## config.mk

```make
export PLATFORM = asap7
export DESIGN_NAME = alu_seq
export DESIGN_NICKNAME = d
export VERILOG_FILES = /design/src/rtl/alu_pkg.sv /design/src/rtl/alu_mul_iter.sv /design/src/rtl/alu_seq.sv
export SDC_FILE = /design/constraint.sdc
export NUM_CORES = 1
export LEC_CHECK = 0
export BUFFER_PORTS_ARGS = -buffer_cell BUFx2_ASAP7_75t_R
export CORE_MARGIN = 1.2
export CORE_UTILIZATION = 45
export CORNER = WC
export CTS_CLUSTER_DIAMETER = 25
export CTS_CLUSTER_SIZE = 24
export DETAILED_ROUTE_END_ITERATION = 10
export GPL_TIMING_DRIVEN = 0
export PLACE_DENSITY_LB_ADDON = 0.1
export RECOVER_POWER = 25
export SYNTH_ARGS = -nofsm -noshare
export SYNTH_HDL_FRONTEND = slang
export SYNTH_SLANG_ARGS = --single-unit
```

## constraint.sdc

```tcl
# times in ps, capacitances in fF
create_clock -name clk -period 1320 [get_ports clk]
set_input_delay 132 -clock clk [delete_from_list [all_inputs] [get_ports clk]]
set_output_delay 132 -clock clk [all_outputs]
set_load 5 [all_outputs]
```

## src/rtl/alu_pkg.sv

```systemverilog
// alu_pkg: opcode constants, FSM state type and illegal-result fill shared by the ALU
package alu_pkg;
    localparam logic [3:0] OP_ADD  = 4'h1;
    localparam logic [3:0] OP_SUB  = 4'h2;
    localparam logic [3:0] OP_MUL  = 4'h4;
    localparam logic [3:0] OP_MOD3 = 4'h8;
    localparam logic [31:0] ILLEGAL_RESULT = '1;
    typedef enum logic [1:0] {IDLE, CALC, DONE} state_t;
endpackage

```

## src/rtl/alu_mul_iter.sv

```systemverilog
// alu_mul_iter: WIDTH-cycle shift-add multiplier; done marks the final step and prod is that step's result
module alu_mul_iter #(
    parameter int WIDTH = 8
) (
    input  logic                 clk,
    input  logic                 rst_n,
    input  logic                 start,
    input  logic [WIDTH-1:0]     a,
    input  logic [WIDTH-1:0]     b,
    output logic                 done,
    output logic [2*WIDTH-1:0]   prod
);
    localparam int CW = $clog2(WIDTH + 1);
    logic [WIDTH-1:0]   mcand;
    logic [2*WIDTH-1:0] acc;
    logic [CW-1:0]      cnt;
    logic [WIDTH:0]     sum;
    // one step: add the multiplicand into the upper half when the current multiplier bit is set, then shift right
    always_comb begin
        sum  = {1'b0, acc[2*WIDTH-1:WIDTH]} + (acc[0] ? {1'b0, mcand} : '0);
        prod = {sum, acc[WIDTH-1:1]};
        done = cnt == CW'(1);
    end
    // load operands on start, then take one step per cycle until the count runs out
    always_ff @(posedge clk or negedge rst_n) begin
        if (!rst_n) begin
            acc   <= '0;
            mcand <= '0;
            cnt   <= '0;
        end else if (start) begin
            acc   <= {{WIDTH{1'b0}}, b};
            mcand <= a;
            cnt   <= CW'(WIDTH);
        end else if (cnt != '0) begin
            acc <= prod;
            cnt <= cnt - CW'(1);
        end
    end
endmodule

```

## src/rtl/alu_seq.sv

```systemverilog
// alu_seq: handshaked sequential ALU (add/sub/iterative mul/mod3); mod3 present only with ALU_SEQ_MOD3_EN
module alu_seq
    import alu_pkg::*;
#(
    parameter int WIDTH    = 8,
    parameter int OP_WIDTH = 4
) (
    input  logic                clk,
    input  logic                rst_n,
    input  logic                in_valid,
    output logic                in_ready,
    input  logic [OP_WIDTH-1:0] opcode,
    input  logic [WIDTH-1:0]    num_1,
    input  logic [WIDTH-1:0]    num_2,
    output logic                out_valid,
    input  logic                out_ready,
    output logic [WIDTH-1:0]    ans,
    output logic [WIDTH-1:0]    ans_hi,
    output logic                carry,
    output logic                zero,
    output logic                err
);
    state_t               state, state_nx;
    logic                 accept, is_add, is_sub, is_mul, is_mod3, mul_done, load;
    logic [2*WIDTH-1:0]   mul_prod;
    logic [WIDTH:0]       sum, diff;
    logic [WIDTH-1:0]     mod3_val, res_lo, res_hi;
    logic                 res_c, res_e;

    assign in_ready  = state == IDLE;
    assign out_valid = state == DONE;
    assign accept    = in_valid && in_ready;
    assign is_add    = opcode == OP_WIDTH'(OP_ADD);
    assign is_sub    = opcode == OP_WIDTH'(OP_SUB);
    assign is_mul    = opcode == OP_WIDTH'(OP_MUL);
`ifdef ALU_SEQ_MOD3_EN
    assign is_mod3   = opcode == OP_WIDTH'(OP_MOD3);
    assign mod3_val  = num_1 % WIDTH'(3);
`else
    assign is_mod3   = 1'b0;
    assign mod3_val  = '0;
`endif
    assign load      = (accept && !is_mul) || (state == CALC && mul_done);

    alu_mul_iter #(.WIDTH(WIDTH)) u_mul (
        .clk   (clk),
        .rst_n (rst_n),
        .start (accept && is_mul),
        .a     (num_1),
        .b     (num_2),
        .done  (mul_done),
        .prod  (mul_prod)
    );

    // state register; reset abandons any multiply in flight
    always_ff @(posedge clk or negedge rst_n) begin
        if (!rst_n) state <= IDLE;
        else        state <= state_nx;
    end

    // next state: single-cycle ops go straight to DONE, multiply waits for the iterator
    always_comb begin
        state_nx = state == IDLE ? (accept ? (is_mul ? CALC : DONE) : IDLE)
                 : state == CALC ? (mul_done ? DONE : CALC)
                 : (out_ready ? IDLE : DONE);
    end

    // result selection: in CALC the only result being captured is the product
    always_comb begin
        sum    = {1'b0, num_1} + {1'b0, num_2};
        diff   = {1'b0, num_1} - {1'b0, num_2};
        res_lo = state == CALC ? mul_prod[WIDTH-1:0]
               : is_add ? sum[WIDTH-1:0]
               : is_sub ? diff[WIDTH-1:0]
               : is_mod3 ? mod3_val
               : ILLEGAL_RESULT[WIDTH-1:0];
        res_hi = state == CALC ? mul_prod[2*WIDTH-1:WIDTH] : '0;
        res_c  = state != CALC && (is_add ? sum[WIDTH] : is_sub && diff[WIDTH]);
        res_e  = state != CALC && !(is_add || is_sub || is_mod3);
    end

    // result registers hold until the next command completes, keeping outputs stable under backpressure
    always_ff @(posedge clk or negedge rst_n) begin
        if (!rst_n) begin
            ans    <= '0;
            ans_hi <= '0;
            carry  <= 1'b0;
            zero   <= 1'b0;
            err    <= 1'b0;
        end else if (load) begin
            ans    <= res_lo;
            ans_hi <= res_hi;
            carry  <= res_c;
            zero   <= res_lo == '0 && res_hi == '0;
            err    <= res_e;
        end
    end
endmodule

```

==> results by group, run 1 <==
Status
  • Status: finished clean

Clock network
  • Clock transition at path regs: 71 ps
  • Clk root buf: BUFx2
  • Num CTS Buffers: 5
  • CTS Sinks: 49
  • Postcts setup bufs: 0
  • CTS tree: built
  • Htree depth: 2
  • Clock Latency Late Sink: 89 ps
  • Max Buffers Root-to-Sink: 2
  • # resized after CTS: 0
  • # hold bufs at CTS: 0

Worst setup path
  • Worst path slowest cell: FAx1
  • Critical path's top delay family: simple AND/OR/NAND/NOR gates
  • Max stage delay on crit path: 123 ps
  • Crit path cell chain: BUFx6f -> BUFx3 -> OR3x1 -> INVx2 -> FAx1 -> FAx1 -> INVx2 -> FAx1 -> NOR2x1 -> AND4x1 -> OA21x2 -> AND3x1 -> AND4x1 -> AND5x1 -> AO32x1 -> BUFx3
  • Critical path buffers and inverters: 5
  • Critical Path Source Type: register
  • CP Class: register to register
  • Crit-path max FO: 10
  • Data arrival time of the critical path: 912 ps
  • Worst Path Required: 1384 ps
  • Crit end category: register
  • Crit-path most repeated cell: FAx1

Floorplan
  • IO Pins: 45
  • Die Width: 12.9 µm
  • Initial Util: 46.5%
  • Die Y: 12.9 µm
  • # rows: 38
  • Die Area: 167 µm²
  • Core area: 107 µm²

STA
  • Unrepaired setup endpoints after global routing: false
  • Fin. max-slew vios: 0
  • Tcrit/Tclk final: 64.2%
  • Fin crit period: 848 ps
  • Fin. Hold Viols: 0
  • Setup-failing EPs final: 0
  • Measured slew at the worst slew-check pin: 144 ps
  • Setup tns final: 0 ps
  • Max-slew headroom: 55.1%
  • Fmax: 1180 MHz
  • Final setup skew: 10.8 ps
  • Fin worst setup slack: 472 ps

Detailed routing
  • DR pass1 iterations: 4
  • Total wire length: 1040 µm
  • DR iter-0 viols: 90
  • Vias per Instance: 6.60
  • Drt drc: 0
  • Post-route ant nets: 0
  • Routed len/inst: 1.93 µm
  • Vias: 3,559

Synth
  • Mapped Cells: 361
  • Yosys top cell by area: DFFASRHQNx1
  • Yosys cell types: 37
  • Ys Warns: 1
  • Yosys reg bits: 49
  • Syn Std Cell Area: 49.7 µm²
  • Top post-synthesis cells by area: DFFASRHQNx1 37%, AO21x1 5.6%, XNOR2x2 4.8%, INVx1 4.0%, MAJx2 3.7%
  • Post-synth top area share: 37.3%
  • Mean post-synth cell area: 0.138 µm²
  • Share of synthesized registers carrying an async set or reset: 100%
  • Commonest register cell after synthesis: DFFASRHQNx1
  • Sequential area share after synthesis: 37.3%

Cells and area
  • Final net count: 494
  • Register area: 18.6 µm²
  • Synthesis-to-layout area growth: 17.1%
  • Multi-input gate area: 27.5 µm²
  • Ant. Diodes: 0
  • Share of cells above drive strength 1: 36.1%
  • # fillers: 607

Min path
  • Worst hold path class: primary input to register

Place
  • Final HPWL from detailed placement: 843 µm
  • Global placement routability congestion: 0.557
  • Port Buffer Count: 44
  • Pre-CTS setup slack: 485 ps

Flow run
  • Max-Cap Viols: 0

Power and ir drop
  • Max VDD drop: 1.40 mV
  • Power density over the cells: 3350 nW/µm²
  • Leakage: 546 nW

Global routing
  • Residual overflow from global routing: 0
  • GRT Overall Usage: 7.78%
  • Largest net degree at the start of global routing: 19
  • First-pass GRT wire length: 1660 µm
  • Vias in the first global route: 3,299
where the power goes:
part           switching (mW)  leakage, nW  total (mW)  internal (mW)
clock                  0.0117         11.1      0.0178        0.00614
sequential             0.0121          119      0.0600         0.0478
combinational          0.0577          416       0.117         0.0593
total                  0.0815          546       0.195          0.113
placed cells by master, fill, tap and decap left out, types with 6 or more instances in the layout:
cell type	Yosys	final
NAND2x1	21	21
OA21x2	17	17
BUFx2	10	60
OA211x2	11	11
FAx1	8	8
NOR2x1	15	15
AO21x1	32	32
DFFASRHQNx1	49	49
AND3x1	17	17
OR2x2	12	12
OAI21x1	7	7
TIEHIx1	1	49
INVx1	46	46
MAJx2	14	14
XNOR2x2	15	15
AND2x2	13	13
XOR2x2	6	6
AOI21x1	12	12
OR3x1	9	9
AO221x1	9	9
INVx2	6	6
through the flow:
stage	std cells	total power [mW]	cell area [µm²]	hold WS, ps	util, %
floorplan	409	0.161	51.8	79.1	-
global placement	529	0.177	57.3	83.0	53.5
detailed placement	531	0.179	57.7	84.0	54.0
CTS	539	0.196	58.4	39.1	54.6
global route	539	0.203	58.2	35.2	54.5
finish	539	0.195	58.2	40.0	54.5
synth_stat cells (3+ instances only):
| master | count |
|---|---|
| AND2x2 | 13 |
| AND3x1 | 17 |
| AND4x1 | 3 |
| AO21x1 | 32 |
| AO221x1 | 9 |
| AO22x1 | 3 |
| AOI21x1 | 12 |
| BUFx2 | 10 |
| BUFx3 | 3 |
| DFFASRHQNx1 | 49 |
| FAx1 | 8 |
| INVx1 | 46 |
| INVx2 | 6 |
| MAJx2 | 14 |
| NAND2x1 | 21 |
| NOR2x1 | 15 |
| OA211x2 | 11 |
| OA21x2 | 17 |
| OAI21x1 | 7 |
| OAI22x1 | 3 |
| OR2x2 | 12 |
| OR3x1 | 9 |
| XNOR2x2 | 15 |
| XOR2x2 | 6 |
flip-flops by register name (all words and copies together), names as in the netlist:
register     cells
ans              8
ans_hi           8
carry            1
err              1
state            2
u_mul.acc       16
u_mul.cnt        4
u_mul.mcand      8
zero             1
per-layer routing:
layer	wire (µm)	global-route usage [%]	vias to the layer above
M1	-	-	1350
M2	407	18.0	1993
M3	518	15.9	191
M4	87	2.04	25
M5	29	2.02	0
M6	0	0	0
M7	0	0	-
kinds of logic after synthesis:
kind of cell             synth area share, %
other                                 0.0880
XOR/XNOR                                7.83
flip-flops                              37.3
adder cells (fa/ha/maj)                 6.98
AO/OA/AOI/OAI                           23.1
AND/OR/NAND/NOR                         17.3
buffers and inverters                   7.33
worst register-to-register path: stages, from the launching register on:
cell and delay, ps:
DFFASRHQNx1 113, BUFx6f 42, BUFx3 42, OR3x1 53, INVx2 19, FAx1 33, FAx1 47, INVx2 32
FAx1 123, NOR2x1 29, AND4x1 49, OA21x2 33, AND3x1 36, AND4x1 48, AND5x1 62, AO32x1 37
BUFx3 26
final timing paths:
path                                          start                   endpoint  slack (ps)  cells past startpoint
max                        u_mul.acc[0]$_DFFE_PN0P_           zero$_DFFE_PN0P_         472                     16
min                                       out_ready         state[1]$_DFF_PN0_          40                      2
max reg2reg                u_mul.acc[0]$_DFFE_PN0P_           zero$_DFFE_PN0P_         472                     16
min reg2reg                   ans_hi[6]$_DFFE_PN0P_      ans_hi[6]$_DFFE_PN0P_          80                      1
max in group asynchronous                     rst_n  u_mul.acc[14]$_DFFE_PN0P_        1070                      3
min in group asynchronous                     rst_n  u_mul.acc[13]$_DFFE_PN0P_          42                      1
final cells by class:
type                       count  area share, %
timing repair buffer          46           5.98
multi-input combinational    244           47.2
clock buffer                   6          0.976
clock inverter                 2          0.250
buffer                        15           2.20
tap                           76           3.80
sequential                    49           31.9
inverter                      52           4.06
tie                           49           3.68
Note: power is estimated with default switching activity, not from simulation.
==> run 2, diff against run 1 <==
Clock period 1320 ps to 846 ps, I/O delays scaled along.
==> run 2 against run 1 <==
Design area rose by 0.88%. Sequential share of layout area fell by 0.28 points. Die area did not move. Core utilization rose by 0.48 points. Largest cell class unchanged. First-iteration DRC count rose by 31%. Largest power group unchanged. Clock skew rose by 0.26 ps. Highest routed layer unchanged.
==> results by group, run 2 (synthesized netlist as in run 1, its figures left out) <==
Worst setup path
  • Worst Path Required: 909 ps (-475 ps)
  • Reg2Reg Depth: 16 (unchanged)
  • Data arrival time of the critical path: 865 ps (-46 ps)
  • Crit end category: register
  • Crit-path max FO: 12 (+2)
  • CP Class: register to register
  • Critical Path Source Type: register

Status
  • Status: finished clean

Global routing
  • Vias in the first global route: 3,302 (+0.091%)
  • GRT Overall Usage: 7.78% (unchanged)
  • Residual overflow from global routing: 0 (unchanged)
  • Largest net degree at the start of global routing: 19 (unchanged)
  • First-pass GRT wire length: 1660 µm (unchanged)

STA
  • Fin. Hold Viols: 0 (unchanged)
  • Fin. max-slew vios: 0 (unchanged)
  • Setup-failing EPs final: 0 (unchanged)
  • Hold Worst Slack: 16.0 ps (-24.0 ps)
  • Final setup skew: 11.1 ps (+0.259 ps)
  • Fmax: 1250 MHz (+5.7%)
  • Setup tns final: 0 ps (unchanged)
  • Measured slew at the worst slew-check pin: 149 ps (+4.72 ps)
  • Tcrit/Tclk final: 94.8% (+31 points)
  • Max-slew headroom: 53.6% (-1.5 points)
  • Unrepaired setup endpoints after global routing: false
  • Fin crit period: 802 ps (-45.7 ps)

Power and ir drop
  • Tot Pwr: 0.312 mW (+60%)
  • Max VDD drop: 2.42 mV (+74%)
  • Power density over the cells: 5300 nW/µm² (+58%)
  • Leakage: 553 nW (+1.2%)

Cells and area
  • Largest register FFs: 16 (unchanged)
  • Ant. Diodes: 0 (unchanged)
  • Commonest non-fill, non-tap cells in the layout: 67 x BUFx2, 49 x DFFASRHQNx1, 49 x TIEHIx1
  • Final Core Density: 54.9% (+0.48 points)
  • Share of cells above drive strength 1: 37.0% (+0.95 points)
  • Final net count: 501 (+1.4%)
  • Biggest register: u_mul.acc
  • Commonest non-fill, non-tap cell in the layout: BUFx2
  • Synthesis-to-layout area growth: 18.1%

Place
  • Global placement routability congestion: 0.557 (unchanged)
  • Final HPWL from detailed placement: 843 µm (unchanged)
  • Port Buffer Count: 44 (unchanged)

Floorplan
  • Initial Util: 46.5% (unchanged)
  • # rows: 38 (unchanged)
  • Die Area: 167 µm² (unchanged)
  • Core area: 107 µm² (unchanged)
  • Die Y: 12.9 µm (unchanged)
  • Die Width: 12.9 µm (unchanged)
  • IO Pins: 45 (unchanged)

Clock network
  • Clock transition at path regs: 72 ps (about the same)
  • CTS Sinks: 49 (unchanged)
  • CTS tree: built
  • Max Buffers Root-to-Sink: 2 (unchanged)
  • Num CTS Buffers: 5 (unchanged)
  • # resized after CTS: 0 (unchanged)
  • Htree depth: 2 (unchanged)
  • Clk root buf: BUFx2
  • Clock Latency Late Sink: 89 ps (about the same)

Detailed routing
  • Post-route ant nets: 0 (unchanged)
  • Vias per Instance: 6.56 (-0.70%)
  • DR iter-0 viols: 118 (+31%)
  • Routed len/inst: 1.92 µm (-0.43%)
  • Vias: 3,580 (+0.59%)
  • Total wire length: 1050 µm (+0.86%)
  • M4 Wirelength: 87 µm (unchanged)
  • Wl on M2: 410 µm (+0.74%)
  • Drt drc: 0 (unchanged)
  • DR pass1 iterations: 4 (unchanged)
  • M3 routed WL: 523 µm (+0.97%)

Min path
  • Worst hold path class: primary input to asynchronous set/reset pin

Flow run
  • Max-Cap Viols: 0 (unchanged)
==> run 2: layout make-up <==
class	instances	area, µm²
Multi-Input combinational cell	244	27.5
Sequential cell	49	18.6
Tie cell	49	2.14
Fill cell	609	48.2
Inverter	52	2.36
Clock buffer	6	0.569
Clock inverter	2	0.146
Timing Repair Buffer	54	4.08
Tap cell	76	2.22
Buffer	14	1.20
==> run 2: repair_timing <==
action                                  4_1_cts  5_1_grt
endpoints found under the setup margin        1        1
pin swaps                                     1        4
setup buffers                                 1        5
hold endpoints to repair                     18        0
hold buffers                                  2        0
==> run 2: power breakdown <==
group / switching [mW] / leakage (nW) / total (mW) / internal [mW]
clock: 0.0183 / 11.1 / 0.0279 / 0.00958
sequential: 0.0189 / 119 / 0.0936 / 0.0746
combinational: 0.0918 / 423 / 0.190 / 0.0979
==> run 2: worst paths after layout <==
path | from | endpoint | slack (ps)
setup / recovery | u_mul.acc[0]$_DFFE_PN0P_ | zero$_DFFE_PN0P_ | 44
hold / removal | rst_n | u_mul.acc[13]$_DFFE_PN0P_ | 16
setup reg to reg | u_mul.acc[0]$_DFFE_PN0P_ | zero$_DFFE_PN0P_ | 44
hold reg to reg | ans_hi[6]$_DFFE_PN0P_ | ans_hi[6]$_DFFE_PN0P_ | 80
max in group asynchronous | rst_n | u_mul.acc[14]$_DFFE_PN0P_ | 619
min in group clk | out_ready | state[1]$_DFF_PN0_ | 16
==> run 2: metal layers <==
layer,vias to the layer above,part of all wire [%],global-route usage (%)
M1,1364,-,-
M2,2010,39,18.1
M3,181,50,15.9
M4,25,8.3,2.01
M5,0,2.8,2.02
M6,0,0,0
M7,-,0,0
==> run 2: worst max-delay path, stage by stage (launching register included) <==
cell         delay [ps]
DFFASRHQNx1         114
BUFx6f               44
OR3x1                50
INVx2                20
FAx1                 37
FAx1                 53
INVx2                25
FAx1                 49
XNOR2x2              70
XNOR2x1              38
NAND2x1              29
OA21x2               38
AND3x1               36
AND4x1               48
AND5x1               62
AO32x1               37
BUFx3                26
==> run 2: stage by stage <==
| step | setup slack (ps) | instance area [µm²] | std cells |
|---|---|---|---|
| finish | 43.9 | 58.8 | 546 |
| global route | 17.7 | 58.8 | 546 |
| CTS | 1.62 | 58.6 | 542 |
| detailed placement | 11.0 | 57.7 | 531 |
| global placement | 6.16 | 57.3 | 529 |
| floorplan | 56.9 | 51.8 | 409 |
==> run 3, diff against run 2 <==
Settings changed: REMOVE_ABC_BUFFERS set to 1.
==> run 3 against run 2 <==
Largest power group unchanged. First-iteration DRC count down 33%. Flip-flop and latch count did not move. Clock-buffer cell count increased by 2.
==> results by group, run 3 (synthesized netlist as in run 1, its figures left out) <==
Status
  • Status: finished clean

Global routing
  • GRT Overall Usage: 7.70% (-0.079 points)
  • First-pass GRT wire length: 1620 µm (-2.3%)
  • Residual overflow from global routing: 0 (unchanged)
  • Largest net degree at the start of global routing: 29 (+10)
  • Vias in the first global route: 3,277 (-0.76%)

Detailed routing
  • Routed len/inst: 1.97 µm (+2.2%)
  • DR iter-0 viols: 79 (-33%)
  • DR pass1 iterations: 4 (unchanged)
  • Vias: 3,529 (-1.4%)
  • Wl on M2: 375 µm (-8.5%)
  • M4 Wirelength: 105 µm (+21%)
  • Post-route ant nets: 0 (unchanged)
  • M3 routed WL: 523 µm (unchanged)
  • Total wire length: 1040 µm (-1.5%)
  • Drt drc: 0 (unchanged)
  • Vias per Instance: 6.71 (+2.3%)

Worst setup path
  • Crit-path max FO: 11 (-1)
  • Crit end category: register
  • CP Class: register to register
  • Worst Path Required: 908 ps (about the same)
  • Critical Path Source Type: register
  • Crit-path most repeated cell: FAx1
  • Data arrival time of the critical path: 876 ps (+11 ps)
  • Crit path cell chain: OR3x1 -> INVx2 -> FAx1 -> FAx1 -> INVx2 -> FAx1 -> INVx1 -> AO21x1 -> AO221x1 -> NAND2x1 -> OA21x2 -> AND4x1 -> AND5x1 -> AO32x1
  • Max stage delay on crit path: 167 ps (+53 ps)
  • Critical path buffers and inverters: 3 (-1)
  • Critical path's top delay family: simple AND/OR/NAND/NOR gates
  • Worst path slowest cell: DFFASRHQNx1

Min path
  • Worst hold path class: primary input to register

Floorplan
  • # rows: 38 (unchanged)
  • Die Y: 12.9 µm (unchanged)
  • Die Area: 167 µm² (unchanged)
  • IO Pins: 45 (unchanged)
  • Initial Util: 46.5% (unchanged)
  • Die Width: 12.9 µm (unchanged)
  • Core area: 107 µm² (unchanged)

Power and ir drop
  • Clock Power Share: 10.1% (+1.2 points)
  • P_int: 0.178 mW (-2.4%)
  • Tot Pwr: 0.302 mW (-3.1%)
  • Sw frac: 40.9% (-0.44 points)
  • Comb pwr share: 58.1% (-2.9 points)
  • Register share of total power: 31.8% (+1.8 points)
  • Leakage: 518 nW (-6.3%)
  • Max VDD drop: 2.66 mV (+9.9%)
  • Power density over the cells: 5280 nW/µm² (-0.38%)
  • Sw Pwr: 0.124 mW (-4.1%)

STA
  • Setup tns final: 0 ps (unchanged)
  • Fmax: 1230 MHz (-1.5%)
  • Fin. Hold Viols: 0 (unchanged)
  • Setup-failing EPs final: 0 (unchanged)
  • Tcrit/Tclk final: 96.3% (+1.5 points)
  • Unrepaired setup endpoints after global routing: false
  • Fin crit period: 815 ps (+12.6 ps)
  • Max-slew headroom: 6.63% (-47 points)
  • Final setup skew: 11.6 ps (+0.508 ps)
  • Fin worst setup slack: 31.3 ps (-12.6 ps)
  • Fin. max-slew vios: 0 (unchanged)
  • Measured slew at the worst slew-check pin: 299 ps (+150 ps)
  • Hold Worst Slack: 15.7 ps (-0.244 ps)

Clock network
  • Max Buffers Root-to-Sink: 2 (unchanged)
  • Clk root buf: BUFx2
  • Clock Latency Late Sink: 89 ps (about the same)
  • Htree depth: 2 (unchanged)
  • Clock transition at path regs: 71 ps (about the same)
  • Num CTS Buffers: 5 (unchanged)
  • CTS tree: built
  • CTS Sinks: 49 (unchanged)

Flow run
  • Max-Cap Viols: 0 (unchanged)

Cells and area
  • Commonest non-fill, non-tap cells in the layout: 53 x BUFx2, 49 x DFFASRHQNx1, 49 x TIEHIx1
  • Final net count: 481 (-4.0%)
  • Ant. Diodes: 0 (unchanged)
  • Share of cells above drive strength 1: 34.2% (-2.8 points)
  • Final instance area: 57.2 µm² (-2.7%)
  • Commonest non-fill, non-tap cell in the layout: BUFx2
  • Synthesis-to-layout area growth: 14.9%
  • Largest register FFs: 16 (unchanged)
  • Biggest register: u_mul.acc

Place
  • Pre-CTS setup slack: 4.13 ps (-6.87 ps)
  • Global placement routability congestion: 0.544 (-2.4%)
  • Placed Instance Area: 56.3 µm² (-2.4%)
  • Port Buffer Count: 44 (unchanged)
  • Final HPWL from detailed placement: 759 µm (-9.9%)
run 3: cell types whose count changed in the layout (fill, tap and decap cells not counted):
cell,previous run,this run
BUFx6f,2,0
BUFx3,3,0
BUFx2,67,53
BUFx4f,0,1
INVx3,2,0
run 3: tightest hold or removal path, delay by kind of cell:
kind            cells  cell delay (ps)
buf+inv             2               43
compound gates      1               12
run 3: layer usage:
metal  up-vias  global-route usage, %  part of all wire (%)
M1        1324                      -                     -
M2        1985                   17.1                    36
M3         189                   15.8                    51
M4          31                   2.47                    10
M5           0                   2.12                   2.9
M6           0                      0                     0
M7           -                      0                     0
run 3: area by class of cell:
class | instances | area, µm²
clock buffers | 8 | 0.846
fillers | 615 | 49.8
inverters | 52 | 2.36
multi-input cells | 244 | 27.5
flip-flops and latches | 49 | 18.6
well taps | 76 | 2.22
tie cells | 49 | 2.14
repair buffers | 48 | 3.54
run 3: final timing paths:
kind,startpoint,end,slack [ps],cells past startpoint
hold / removal,out_ready,state[1]$_DFF_PN0_,16,3
max in group asynchronous,rst_n,ans[0]$_DFFE_PN0P_,634,3
min in group asynchronous,rst_n,ans_hi[7]$_DFFE_PN0P_,28,2
setup reg to reg,u_mul.acc[0]$_DFFE_PN0P_,zero$_DFFE_PN0P_,31,14
hold reg to reg,ans_hi[6]$_DFFE_PN0P_,ans_hi[6]$_DFFE_PN0P_,80,1
setup / recovery,u_mul.acc[0]$_DFFE_PN0P_,zero$_DFFE_PN0P_,31,14
run 3: power groups by stage:
| stage | Clock (mW) | Sequential (mW) | Combinational, mW |
|---|---|---|---|
| 5_1_grt | 0.0327 | 0.0976 | 0.185 |
| 2_1_floorplan | 0 | 0.0950 | 0.151 |
| 6_report | 0.0304 | 0.0960 | 0.175 |
| 4_1_cts | 0.0310 | 0.0960 | 0.177 |
| 3_3_place_gp | 0 | 0.0986 | 0.172 |
| 3_5_place_dp | 0 | 0.0987 | 0.174 |
run 3: repair_timing:
| item | 4_1_cts | 5_1_grt |
|---|---|---|
| endpoints found under the setup margin | 1 | 0 |
| setup buffers | 1 | 0 |
| resized for setup | 0 | 0 |
| hold buffers | 2 | 0 |
| hold endpoints to repair | 22 | 0 |
run 3: through the flow:
step | utilization, % | cells
floorplan | - | 394
global placement | 52.3 | 514
detailed placement | 52.7 | 515
CTS | 53.7 | 526
global route | 53.4 | 526
finish | 53.4 | 526
